`src/rtl/nibbler_trace_pkg.sv`:
```
// Shared types and widths for the Nibbler trace buffer.
package nibbler_trace_pkg;

  localparam int BYTE_W = 8;
  localparam int NIB_W  = 4;
  localparam int FLAG_W = 2;

  typedef enum logic [1:0] {
    IDLE  = 2'd0,
    ARMED = 2'd1,
    RUN   = 2'd2,
    DONE  = 2'd3
  } state_t;

  typedef enum logic [1:0] {
    MODE_RING = 2'd0,
    MODE_FILL = 2'd1,
    MODE_TRIG = 2'd2,
    MODE_RSVD = 2'd3
  } mode_t;

  // Width of one trace entry {address, program_byte, data_bus, flags}.
  function automatic int entry_w(input int addr_w);
    return addr_w + BYTE_W + NIB_W + FLAG_W;
  endfunction

endpackage

```
`src/rtl/nibbler_trace_ram.sv`:
```
// Trace storage: synchronous write, asynchronous read.
module nibbler_trace_ram #(
  parameter int DEPTH = 16,
  parameter int WIDTH = 26
) (
  input  logic                     clk,
  input  logic                     we,
  input  logic [$clog2(DEPTH)-1:0] waddr,
  input  logic [WIDTH-1:0]         wdata,
  input  logic [$clog2(DEPTH)-1:0] raddr,
  output logic [WIDTH-1:0]         rdata
);

  logic [WIDTH-1:0] mem [DEPTH];

  // Store one entry per write strobe; contents are never reset.
  always_ff @(posedge clk) begin
    if (we) begin
      mem[waddr] <= wdata;
    end
  end

  assign rdata = mem[raddr];

endmodule

```
`src/rtl/nibbler_trace_buffer.sv`:
```
// Nibbler CPU trace buffer: captures one entry per phase rise into a ring,
// with continuous, fill-once and address-triggered capture modes.
module nibbler_trace_buffer
  import nibbler_trace_pkg::*;
#(
  parameter int ADDR_W    = 12,
  parameter int DEPTH     = 16,
  parameter int POST_TRIG = 8
) (
  input  logic                       clk_in,
  input  logic                       reset,
  input  logic                       phase,
  input  logic [ADDR_W-1:0]          address,
  input  logic [7:0]                 program_byte,
  input  logic [3:0]                 data_bus,
  input  logic [1:0]                 flags,
  input  logic [1:0]                 mode,
  input  logic [ADDR_W-1:0]          trig_addr,
  input  logic                       arm,
  output logic                       rd_valid,
  output logic [ADDR_W+13:0]         rd_data,
  input  logic                       rd_ready,
  output logic [1:0]                 state,
  output logic [$clog2(DEPTH):0]     count,
  output logic                       overflow
);

  localparam int EW = entry_w(ADDR_W);
  localparam int PW = $clog2(DEPTH);
  localparam int CW = PW + 1;
  localparam logic [CW-1:0] FULL = CW'(DEPTH);

  state_t          state_reg, state_next;
  mode_t           mode_reg;
  logic            prev_phase_reg;
  logic [PW-1:0]   wr_ptr_reg, rd_ptr_reg;
  logic [CW-1:0]   count_reg, count_calc;
  logic [CW-1:0]   post_reg;
  logic            overflow_reg;

  logic capture, arm_ok, write_en, pop, full, overwrite, trig_hit;
  logic [EW-1:0] entry;

  assign capture   = phase && !prev_phase_reg;
  assign arm_ok    = arm && (state_reg == IDLE || state_reg == DONE);
  assign write_en  = capture && (state_reg == ARMED || state_reg == RUN);
  assign pop       = (count_reg != '0) && rd_ready;
  assign full      = (count_reg == FULL);
  assign overwrite = write_en && full && !pop;
  assign trig_hit  = write_en && (state_reg == ARMED) && (address == trig_addr);
  assign entry     = {address, program_byte, data_bus, flags};

  assign rd_valid = (count_reg != '0);
  assign state    = state_reg;
  assign count    = count_reg;
  assign overflow = overflow_reg;

  // Occupancy after this cycle's write/pop; a write into a full ring overwrites.
  always_comb begin
    count_calc = count_reg;
    if (write_en && !pop) begin
      if (!full) count_calc = count_reg + CW'(1);
    end else if (pop && !write_en) begin
      count_calc = count_reg - CW'(1);
    end
  end

  // Next-state logic for the capture FSM.
  always_comb begin
    state_next = state_reg;
    case (state_reg)
      IDLE, DONE: begin
        if (arm) state_next = (mode_t'(mode) == MODE_TRIG) ? ARMED : RUN;
      end
      ARMED: begin
        if (trig_hit) state_next = (POST_TRIG == 1) ? DONE : RUN;
      end
      RUN: begin
        if (write_en) begin
          case (mode_reg)
            MODE_TRIG: if (post_reg <= CW'(1)) state_next = DONE;
            MODE_FILL: if (count_calc == FULL) state_next = DONE;
            default:   state_next = RUN;
          endcase
        end
      end
      default: state_next = IDLE;
    endcase
  end

  // FSM state register.
  always_ff @(posedge clk_in) begin
    if (reset) state_reg <= IDLE;
    else       state_reg <= state_next;
  end

  // Pointers, occupancy, post-trigger counter, overflow and phase edge history.
  always_ff @(posedge clk_in) begin
    if (reset) begin
      prev_phase_reg <= 1'b1;
      wr_ptr_reg     <= '0;
      rd_ptr_reg     <= '0;
      count_reg      <= '0;
      post_reg       <= '0;
      overflow_reg   <= 1'b0;
      mode_reg       <= MODE_RING;
    end else begin
      prev_phase_reg <= phase;
      if (arm_ok) begin
        wr_ptr_reg   <= '0;
        rd_ptr_reg   <= '0;
        count_reg    <= '0;
        post_reg     <= '0;
        overflow_reg <= 1'b0;
        mode_reg     <= mode_t'(mode);
      end else begin
        if (write_en) wr_ptr_reg <= wr_ptr_reg + PW'(1);
        if (pop || overwrite) rd_ptr_reg <= rd_ptr_reg + PW'(1);
        count_reg <= count_calc;
        if (overwrite) overflow_reg <= 1'b1;
        if (trig_hit) begin
          post_reg <= CW'(POST_TRIG - 1);
        end else if (write_en && state_reg == RUN && mode_reg == MODE_TRIG &&
                     post_reg != '0) begin
          post_reg <= post_reg - CW'(1);
        end
      end
    end
  end

  nibbler_trace_ram #(
    .DEPTH (DEPTH),
    .WIDTH (EW)
  ) u_ram (
    .clk   (clk_in),
    .we    (write_en),
    .waddr (wr_ptr_reg),
    .wdata (entry),
    .raddr (rd_ptr_reg),
    .rdata (rd_data)
  );

endmodule

```
`config.mk`:
```
export PLATFORM = ihp-sg13g2
export DESIGN_NAME = nibbler_trace_buffer
export DESIGN_NICKNAME = d
export VERILOG_FILES = /design/src/rtl/nibbler_trace_pkg.sv /design/src/rtl/nibbler_trace_ram.sv /design/src/rtl/nibbler_trace_buffer.sv
export SDC_FILE = /design/constraint.sdc
export NUM_CORES = 1
export LEC_CHECK = 0
export BUFFER_PORTS_ARGS = -buffer_cell sg13g2_buf_2
export CORE_MARGIN = 22
export CORE_UTILIZATION = 40
export CTS_CLUSTER_DIAMETER = 200
export DETAILED_ROUTE_END_ITERATION = 10
export GPL_ROUTABILITY_DRIVEN = 1
export GPL_TIMING_DRIVEN = 0
export SKIP_CTS_REPAIR_TIMING = 1
export SLEW_MARGIN = 20
export SYNTH_ARGS = -nofsm -noshare
export SYNTH_HDL_FRONTEND = slang
export SYNTH_SLANG_ARGS = --single-unit
```
`constraint.sdc`:
```
create_clock -name clk_in -period 4.25 [get_ports clk_in]
set_input_delay 0.6375 -clock clk_in [delete_from_list [all_inputs] [get_ports clk_in]]
set_output_delay 0.6375 -clock clk_in [all_outputs]
set_load 0.05 [all_outputs]
```
# After elaboration in Yosys (flattened, before gate mapping)
# Memory sizes are Yosys's and may differ from the RTL's. A register that Yosys moved wholly into a read port is not among the register bits.
# Index checks and enable logic that the tools add are counted.
dict set report totals {
  rom_bits 0
  latch_bits 0
  in_bits 45
  ram_bits 416
  mem_count 1
  ff_bits 24
}
dict set report op_classes {
  reduce_logical 27
  order_cmp 1
  div 0
  addsub 5
  muxes 17
  shifts 0
  eq_ne 14
  multipliers 0
  bitwise 0
}
# name words word_bits rd rd_ports_with_merged_regs write_ports line
set mem_list {}
lappend mem_list {u_ram.mem 16 26 1 1 1 nibbler_trace_ram.sv:14} ;# logic [WIDTH-1:0] mem [DEPTH];
# operator count
set ops {}
lappend ops {{5-bit 2-to-1 mux} 3}
lappend ops {{1-bit logical AND} 13}
lappend ops {{12-bit equality test} 1}
lappend ops {{2-bit 2-to-1 mux} 6}
lappend ops {{5-bit equality test, second input constant} 2}
lappend ops {{5-bit nonzero test} 2}
lappend ops {{5-bit by 1-bit subtractor with 5-bit output, second input constant} 2}
lappend ops {{4-bit by 1-bit adder with 4-bit output, second input constant} 2}
lappend ops {{2-bit equality test, second input constant} 4}
lappend ops {{4-bit 2-to-1 mux} 2}
lappend ops {{3-bit 2-to-1 mux} 2}
lappend ops {{2-bit inequality test, second input constant} 3}
lappend ops {{3-bit inequality test, second input constant} 2}
lappend ops {{2-bit one-hot mux with 3 select lines} 1}
lappend ops {{5-bit by 1-bit adder with 5-bit output, second input constant} 1}
lappend ops {{5-bit by 1-bit <= comparator with 1-bit output, second input constant} 1}
lappend ops {{5-bit AND reduction} 1}
lappend ops {{2-bit by 1-bit equality test with 1-bit output, second input constant} 2}
lappend ops {{2-bit one-hot mux with 2 select lines} 1}
lappend ops {{2-bit OR reduction} 2}
lappend ops {{1-bit logical NOT} 3}
lappend ops {{1-bit logical OR} 3}
lappend ops {{3-bit OR reduction} 1}
lappend ops {{2-bit logical NOT} 1}
lappend ops {{other kinds (2)} 3}

# Logic depth before layout (Yosys ltp)
# Gate-level depths: netlist of run 1.
dict set report depth {
  depth_word 12
  mapped_depth 11
}

# Modules after synthesis
# A second synthesis of run 1 with hierarchy kept.
dict set report hier_totals {
  hier_cells 1372
  area_unflattened_um2 37927.9
}
# module seq_area_each_um2 area_per_inst_um2 n_inst cells_per_inst
set modules_own_cells {}
lappend modules_own_cells {nibbler_trace_ram 20379.3 35005.1 1 1181}
lappend modules_own_cells {nibbler_trace_buffer 1175.7 2922.8 1 191}

# Least setup slack after synthesis of run 1
# OpenSTA, ideal clock, no wires.
dict set report synth_timing {
  path_type {flip-flop to output port}
  from {reg (tool-made name)}
  to {out rd_data[10]}
  required_ns 3.612
  path_buffers 2
  stages_incl_launch_ff 4
  slack_ns 2.378
  arrival_time_ns 1.235
  cell_sequence {dfrbpq_1 > buf_1 > buf_1 > mux4_1}
}
# item line
set synth_rtl {}
lappend synth_rtl {{end, declared} nibbler_trace_buffer.sv:21} ;# output logic [ADDR_W+13:0] rd_data,

==> impl_metrics.csv, run 1 <==
group,metric,value,unit
timing,setup_violations,0,
clock_network,htreeDepth,3,
drt,vias,11900,
power_and_ir_drop,p_int,8.64,mW
timing,period_minus_slack,3.15,ns
place,place_area,42300,µm²
power_and_ir_drop,p_comb_frac,0.107,
finish,area_growth,19.2,%
yosys,yosysSeqAreaShare,0.574,
finish,final_cell_mix,"444 x dfrbpq_1, 444 x tiehi, 418 x mux2_1, 177 x buf_1, 130 x mux4_1",
die,die_width,352,µm
timing,final_max_slew_viol_count,0,
die,ios,80,
drt,ant_nets,0,
drt,routedWlPerCell,40.0,µm
clock_network,clockRootBuffer,"buf_16",
timing,worst_slew_pin_slew,0.628,ns
min_path,hold_class,"reg2reg",
power_and_ir_drop,ir_drop,0.00337,V
grt,grt_pass1_wl,113000,µm
timing,drv_fanout,0,
finish,multiInputGateArea,14300,µm²
timing,fin_tns_setup,0,ns
drt,dr.pass1.iters,4,
power_and_ir_drop,clkPwrFrac,0.328,
grt,grt_max_degree,9,
yosys,yosysWarnings,1,
power_and_ir_drop,power.leakage,3360,nW
die,coreArea,94200,µm²
clock_network,clock_sink_count,444,
flow_run,maxCapViolations,0,
clock_network,tritoncts,"built",
die,initial_core_util,0.403,
yosys,ys.flop_type,"dfrbpq_1",
die,nWellTaps,0,
grt,first_global_vias,13200,
grt,grt.total_usage,0.0835,
timing,fmax,0.318,GHz
power_and_ir_drop,p_sw_frac,0.182,
setup_path,crit_path_start_kind,"flip-flop",
yosys,ys_ff_latch,444,
die,die_area,124000,µm²
power_and_ir_drop,power_frac_seq,0.565,
grt,busiest_layer,"Metal2",
place,place_hpwl,58900,µm
setup_path,cp.arrival,2.51,ns
clock_network,ctsLongestPathBuffers,3,
finish,fillers,5087,
clock_network,path_clk_slew,0.02,ns
clock_network,cts_made_buffers,65,
timing,finalHoldWorstSlack,0.282,ns
grt,metal4_usage,0.000551,
setup_path,r2r_slack,1.65,ns
die,die_y,352,µm
grt,antenna_found_initial,0,
grt,grt_overflow,0,
power_and_ir_drop,p_switching,1.92,mW
setup_path,critPathKind,"reg2out",
yosys,syn_area_per_cell,28.6,µm²
setup_path,crit_path_max_fanout,8,
grt,use_metal2,0.186,
grt,grtUsagemetal3,0.150,
drt,drt_iter0_markers,536,
finish,drive_gt1_frac,0.100,
finish,diodes,0,
timing,fin_crit_sh,0.741,
drt,drcViolationCount,0,
status,status,"finished clean",
drt,viasPerCell,6.02,
die,core.rowCount,81,
timing,skew,0.00972,ns
finish,largest_register_ffs,416,
setup_path,cp.required,3.61,ns
power_and_ir_drop,pwr_density_cell,233,nW/µm²
finish,register_area,21800,µm²
timing,slew-limit-headroom,0.750,
drt,drt_wl_total,79100,µm
yosys,synthDistinctLibCells,37,
timing,finalHoldViolations,0,
place,portBuffers,50,
finish,stdcell_area,45200,µm²
setup_path,end_kind,"output pin",
yosys,mappedNetlistArea,37900,µm²
place,gp_congestion,0.477,
clock_network,clk_latency,0.30,ns
finish,finalNetCount,2022,
timing,rsz0062_at_grt,"no",
yosys,syn_inst,1326,
-- through the flow --
step | setup WS [ns] | cells | utilization | power, mW
2_1_floorplan | 2.38 | 1769 | - | 6.84
6_report | 1.10 | 1976 | 0.480 | 10.6
4_1_cts | 0.978 | 1976 | 0.480 | 10.6
3_3_place_gp | 1.83 | 1819 | 0.441 | 7.12
5_1_grt | 0.890 | 1976 | 0.480 | 10.8
3_5_place_dp | 1.27 | 1910 | 0.449 | 7.15
-- synth_stat cells (5+ instances only) --
cell | n | area [µm²]
nand3_1 | 9 | 81.6
nor3_1 | 11 | 99.8
buf_8 | 21 | 495
a21oi_1 | 15 | 136
nand4_1 | 5 | 54.4
mux4_1 | 130 | 4950
nand2_1 | 13 | 94.3
buf_2 | 11 | 99.8
buf_4 | 37 | 537
nor2b_1 | 5 | 45.4
nand2b_1 | 13 | 118
dfrbpq_1 | 444 | 21800
nor4_1 | 7 | 76.2
nor2_1 | 27 | 196
xnor2_1 | 6 | 87.1
a221oi_1 | 5 | 72.6
o21ai_1 | 7 | 63.5
inv_1 | 11 | 59.9
mux2_1 | 418 | 7580
buf_1 | 86 | 624
xor2_1 | 19 | 276
-- area by class of cell --
cell class	instances	share of cell area
tie cells	444	0.0713
multi-input cells	713	0.315
plain buffers	157	0.0409
inverters	11	0.00132
repair buffers	141	0.0246
flip-flops and latches	444	0.481
clock buffers	65	0.0652
clock inverters	1	0.000241
-- power by group through the flow --
| stage | Clock (mW) | Sequential, mW | Combinational, mW |
|---|---|---|---|
| after floorplan | 0 | 6.00 | 0.831 |
| after global placement | 0 | 6.00 | 1.12 |
| after detailed placement | 0 | 6.01 | 1.14 |
| after CTS | 3.48 | 5.96 | 1.15 |
| after global routing | 3.62 | 5.97 | 1.22 |
| final | 3.46 | 5.96 | 1.13 |
-- path summary, 6_finish.rpt --
path,endpoint,from,depth (start not counted)
max,rd_data[5],flip-flop,8
min,post_reg[4],post_reg[4],2
max reg2reg,u_ram.mem[7][23],state[0],13
min reg2reg,post_reg[4],post_reg[4],2
-- routing by layer --
metal | share of wire | routed length [µm]
Metal5 | 0.000089 | 7
Metal4 | 0.0054 | 427
Metal3 | 0.50 | 39300
Metal2 | 0.50 | 39300
-- cell families (layout without fill, tap and decap cells) --
kind of cell / Yosys count / count (layout) / share of synthesized area
compound gates: 30 / 30 / 0.00813
xor+xnor: 25 / 25 / 0.00957
buf+inv: 168 / 375 / 0.0503
flops: 444 / 444 / 0.574
mux: 549 / 549 / 0.331
other cells: 1 / 444 / 0.000191
simple gates: 109 / 109 / 0.0271
-- critical path, cell delays in order (launching register included) --
cell and delay, ns:
dfrbpq_1 0.17, buf_1 0.16, buf_2 0.14, buf_1 0.27, buf_2 0.22, buf_1 0.48
mux4_1 0.37, mux4_1 0.24, buf_2 0.17
No activity file was read; power rests on OpenSTA's default activity.
==> run 2, diff against run 1 <==
==> constraint.sdc (replaced) <==
create_clock -name clk_in -period 2.93 [get_ports clk_in]
set_input_delay 0.4395 -clock clk_in [delete_from_list [all_inputs] [get_ports clk_in]]
set_output_delay 0.4395 -clock clk_in [all_outputs]
set_load 0.05 [all_outputs]
==> impl_metrics.csv, run 2 (synthesis gave the netlist of run 1 again) <==
group,metric,value,unit
status,status,"finished clean",
flow_run,maxCapViolations,0,
drt,viasPerCell,6.01,
die,nWellTaps,0,
min_path,hold_start,"post_reg[4]",
drt,dr.pass1.iters,4,
min_path,hold_class,"reg2reg",
clock_network,clockRootBuffer,"buf_16",
timing,worst_slew_pin_slew,0.634,ns
die,ios,80,
setup_path,reg2reg_depth,13,
setup_path,r2r_slack,0.33,ns
die,die_y,352,µm
drt,vias,11900,
die,die_area,124000,µm²
timing,fin_tns_setup,0,ns
power_and_ir_drop,clkPwrFrac,0.328,
drt,ant_nets,0,
setup_path,cp.arrival,2.28,ns
place,portBuffers,50,
drt,drcViolationCount,0,
power_and_ir_drop,p_int,12.5,mW
drt,drt_wl_total,79100,µm
timing,finalHoldViolations,0,
clock_network,ctsLongestPathBuffers,3,
grt,grt_overflow,0,
timing,fin_crit_sh,0.927,
grt,first_global_vias,13200,
setup_path,critPathKind,"reg2out",
drt,drt_iter0_markers,542,
die,die_width,352,µm
timing,skew,0.00981,ns
setup_path,end_kind,"output pin",
power_and_ir_drop,ir_drop,0.00489,V
drt,routedWlPerCell,40.0,µm
timing,final_max_slew_viol_count,0,
setup_path,crit_path_start_kind,"flip-flop",
finish,diodes,0,
finish,fillers,5085,
finish,drive_gt1_frac,0.104,
clock_network,cts_made_buffers,65,
timing,setup_violations,0,
die,core.rowCount,81,
setup_path,crit-reg2reg-launch,"state[0]",
finish,multiInputGateArea,14300,µm²
finish,register_area,21800,µm²
finish,area_growth,19.3,%
clock_network,clock_sink_count,444,
grt,antenna_found_initial,0,
power_and_ir_drop,pwr_density_cell,338,nW/µm²
timing,drv_fanout,0,
finish,final_cell_mix,"444 x dfrbpq_1, 444 x tiehi, 418 x mux2_1, 170 x buf_1, 130 x mux4_1",
clock_network,path_clk_slew,0.02,ns
timing,finalHoldWorstSlack,0.282,ns
timing,fmax,0.368,GHz
grt,grt_max_degree,9,
setup_path,cp.required,2.49,ns
die,coreArea,94200,µm²
grt,grt.total_usage,0.0835,
power_and_ir_drop,p_switching,2.78,mW
power_and_ir_drop,p_comb_frac,0.107,
timing,rsz0062_at_grt,"no",
grt,grt_pass1_wl,113000,µm
min_path,holdPathStages,2,
power_and_ir_drop,p_sw_frac,0.182,
finish,largest_register_ffs,416,
clock_network,htreeDepth,3,
min_path,min_to,"post_reg[4]",
place,place_hpwl,58900,µm
timing,period_minus_slack,2.72,ns
power_and_ir_drop,power.leakage,3360,nW
setup_path,reg2reg_to,"u_ram.mem[7][23]",
timing,slew-limit-headroom,0.747,
setup_path,crit_path_max_fanout,8,
power_and_ir_drop,power.total,15.3,mW
power_and_ir_drop,power_frac_seq,0.565,
die,initial_core_util,0.403,
place,gp_congestion,0.477,
clock_network,clk_latency,0.30,ns
finish,finalNetCount,2022,
clock_network,tritoncts,"built",
## run 2: changes by cell type in the layout (fill, tap and decap cells not counted)
cell	previous run	this run
buf_2	61	67
buf_4	37	38
buf_1	177	170
## run 2: how the worst max path moves through the flow
| stage | from | endpoint | slack, ns | depth (start not counted) |
|---|---|---|---|---|
| finish | flip-flop | rd_data[4] | 0.21 | 8 |
| global route | flip-flop | rd_data[6] | 0.02 | 8 |
| global placement | flip-flop | rd_data[23] | 0.70 | 6 |
| floorplan | flip-flop | rd_data[10] | 1.26 | 3 |
| detailed placement | phase | u_ram.mem[7][9] | 0.15 | 13 |
| CTS | flip-flop | rd_data[23] | -0.14 | 8 |
## run 2: layout make-up
class                           count  share of cell area
Multi-Input combinational cell    713               0.315
Inverter                           11             0.00132
Clock inverter                      1            0.000241
Sequential cell                   444               0.481
Buffer                            157              0.0408
Clock buffer                       65              0.0652
Tie cell                          444              0.0712
Timing Repair Buffer              141              0.0250
## run 2: power by group through the flow
stage	combinational (mW)	sequential, mW	clock, mW
final	1.64	8.64	5.02
after global routing	1.77	8.66	5.25
after CTS	1.67	8.65	5.04
after detailed placement	1.66	8.71	0
after global placement	1.62	8.71	0
after floorplan	1.20	8.71	0
## run 2: critical path: stages, from the launching register on
cell      delay [ns]
dfrbpq_1        0.16
buf_1           0.16
buf_2           0.16
buf_2           0.21
buf_1           0.22
buf_1           0.41
mux4_1          0.23
mux4_1          0.24
buf_2           0.17
## run 2: layer usage
layer / global-route usage / wire [µm] / vias up
Metal5: 0 / 14 / -
Metal4: 0.000551 / 424 / 3
Metal3: 0.150 / 39300 / 77
Metal2: 0.186 / 39400 / 5558
Metal1: - / - / 6230
## run 2: through the flow
step           std cells  setup slack [ns]  utilization  area (µm²)
6_report            1976             0.214        0.480       45200
5_1_grt             1976            0.0160        0.480       45200
4_1_cts             1976            -0.144        0.480       45200
3_5_place_dp        1910             0.147        0.449       42300
3_3_place_gp        1819             0.703        0.441       41600
2_1_floorplan       1769              1.26            -       41100
==> run 3, diff against run 2 <==
--- a/config.mk
+++ b/config.mk
@@ -6,9 +6,10 @@
 export NUM_CORES = 1
 export LEC_CHECK = 0
 export BUFFER_PORTS_ARGS = -buffer_cell sg13g2_buf_2
-export CORE_MARGIN = 22
+export CORE_MARGIN = 20
 export CORE_UTILIZATION = 40
 export CTS_CLUSTER_DIAMETER = 200
+export CTS_CLUSTER_SIZE = 5
 export DETAILED_ROUTE_END_ITERATION = 10
 export GPL_ROUTABILITY_DRIVEN = 1
 export GPL_TIMING_DRIVEN = 0
==> impl_metrics.csv, run 3 (synthesis gave the netlist of run 1 again) <==
group,metric,value,unit
drt,metal3_length,37300,µm
die,coreArea,93000,µm²
power_and_ir_drop,power.leakage,3210,nW
finish,fillers,4833,
grt,grt_overflow,0,
power_and_ir_drop,p_int,14.9,mW
drt,dr.pass1.iters,4,
power_and_ir_drop,power_frac_seq,0.477,
min_path,holdPathStages,2,
die,core.rowCount,80,
finish,fin_cells,2024,
die,die_area,121000,µm²
clock_network,path_clk_slew,0.02,ns
power_and_ir_drop,p_comb_frac,0.091,
flow_run,maxCapViolations,0,
timing,fmax,0.361,GHz
setup_path,crit-reg2reg-launch,"state[0]",
drt,viasPerCell,6.02,
place,place_area,42300,µm²
grt,grt_max_degree,17,
drt,wl_metal4,1090,µm
setup_path,critPathKind,"reg2out",
clock_network,tritoncts,"built",
timing,setup_violations,0,
setup_path,cp.required,2.49,ns
timing,finalHoldViolations,0,
place,gp_congestion,0.471,
clock_network,clock_sink_count,444,
min_path,hold_start,"reset",
drt,vias,12200,
setup_path,reg2reg_depth,13,
die,die_width,348,µm
place,place_hpwl,58500,µm
finish,area_growth,25.0,%
timing,fin_crit_sh,0.944,
power_and_ir_drop,pwr_density_cell,382,nW/µm²
grt,first_global_vias,13500,
grt,grt.total_usage,0.0861,
timing,slew-limit-headroom,0.755,
die,die_y,348,µm
power_and_ir_drop,ir_drop,0.00704,V
timing,final_max_slew_viol_count,0,
setup_path,r2r_slack,0.35,ns
grt,grt_pass1_wl,115000,µm
drt,ant_nets,0,
timing,worst_slew_pin_slew,0.614,ns
setup_path,end_kind,"output pin",
grt,antenna_found_initial,0,
finish,diodes,0,
min_path,hold_class,"in2reg",
die,nWellTaps,0,
finish,final_core_util,0.509,
setup_path,cp_top_family,"buffers and inverters",
die,initial_core_util,0.408,
setup_path,path_buf_inv,6,
setup_path,cp.arrival,2.33,ns
finish,stdcell_area,47400,µm²
min_path,min_to,"mode_reg[1]",
die,ios,80,
power_and_ir_drop,p_sw_frac,0.179,
drt,drt_wl_total,80100,µm
setup_path,slowest_stage,"buf_1",
drt,drt_iter0_markers,532,
clock_network,ctsLongestPathBuffers,3,
finish,largest_register_ffs,416,
drt,route.layer.metal2.wl,41700,µm
status,status,"finished, violations left",
power_and_ir_drop,p_switching,3.24,mW
setup_path,crit_chain,"buf_1, buf_2, buf_1, buf_1, buf_2, mux4_1, mux4_1, buf_2",
place,placed_cells,1910,
power_and_ir_drop,clkPwrFrac,0.431,
finish,finalNetCount,2063,
drt,drcViolationCount,0,
timing,period_minus_slack,2.77,ns
setup_path,slowest_delay,0.33,ns
place,portBuffers,50,
setup_path,reg2reg_to,"u_ram.mem[7][21]",
finish,drive_gt1_frac,0.125,
status,failed_checks,"fanout limit",
setup_path,crit_path_max_fanout,8,
clock_network,cts_made_buffers,106,
drt,routedWlPerCell,39.6,µm
setup_path,crit_path_start_kind,"flip-flop",
timing,rsz0062_at_grt,"no",
timing,skew,0.00774,ns
clock_network,clk_latency,0.33,ns
timing,drv_fanout,1,
clock_network,htreeDepth,4,
clock_network,clockRootBuffer,"buf_16",
finish,final_cell_mix,"444 x dfrbpq_1, 444 x tiehi, 418 x mux2_1, 168 x buf_1, 130 x mux4_1",
-- run 3: how the worst max path moves through the flow --
stage	startpoint	end	slack, ns	cells past startpoint
finish	flip-flop	rd_data[4]	0.16	8
detailed placement	phase	u_ram.mem[7][12]	0.17	13
CTS	flip-flop	rd_data[5]	-0.11	8
global placement	flip-flop	rd_data[15]	0.71	6
global route	flip-flop	rd_data[5]	0.02	8
floorplan	flip-flop	rd_data[10]	1.26	3
-- run 3: power by group through the flow --
stage	sequential, mW	combinational [mW]	clock, mW
2_1_floorplan	8.71	1.20	0
3_3_place_gp	8.71	1.62	0
3_5_place_dp	8.72	1.67	0
4_1_cts	8.66	1.67	7.84
5_1_grt	8.67	1.79	8.07
6_report	8.66	1.65	7.82
-- run 3: cell type report --
cell class	count	area, µm²	share of cell area
Sequential cell	444	21800	0.459
Inverter	11	59.9	0.00126
Tie cell	444	3220	0.0680
Clock buffer	113	5130	0.108
Buffer	157	1850	0.0390
Timing Repair Buffer	141	1130	0.0238
Clock inverter	1	5.44	0.000115
Multi-Input combinational cell	713	14300	0.301
-- run 3: through the flow --
step	TNS, ns	total power, mW	hold slack [ns]	worst slack [ns]
after detailed placement	0	10.4	0.279	0.167
after global placement	0	10.3	0.276	0.710
after global routing	0	18.5	0.223	0.0238
after floorplan	0	9.91	0.255	1.26
after CTS	-1.06	18.2	0.223	-0.105
final	0	18.1	0.265	0.164
-- run 3: worst register-to-register path: cells and delay by family (launching register included) --
kind	cells	stage delay, ns
xor gates and xnor gates	1	0.09
buffers and inverters	8	1.46
DFF	1	0.21
muxes	1	0.25
and+or+nand+nor	3	0.45
-- run 3: per-layer routing --
layer   vias up  global-route usage  share of wire
Metal2     5718               0.203           0.52
Metal3      140               0.146           0.47
Metal5        -                   0       0.000037
Metal1     6334                   -              -
Metal4        2            0.000556          0.014
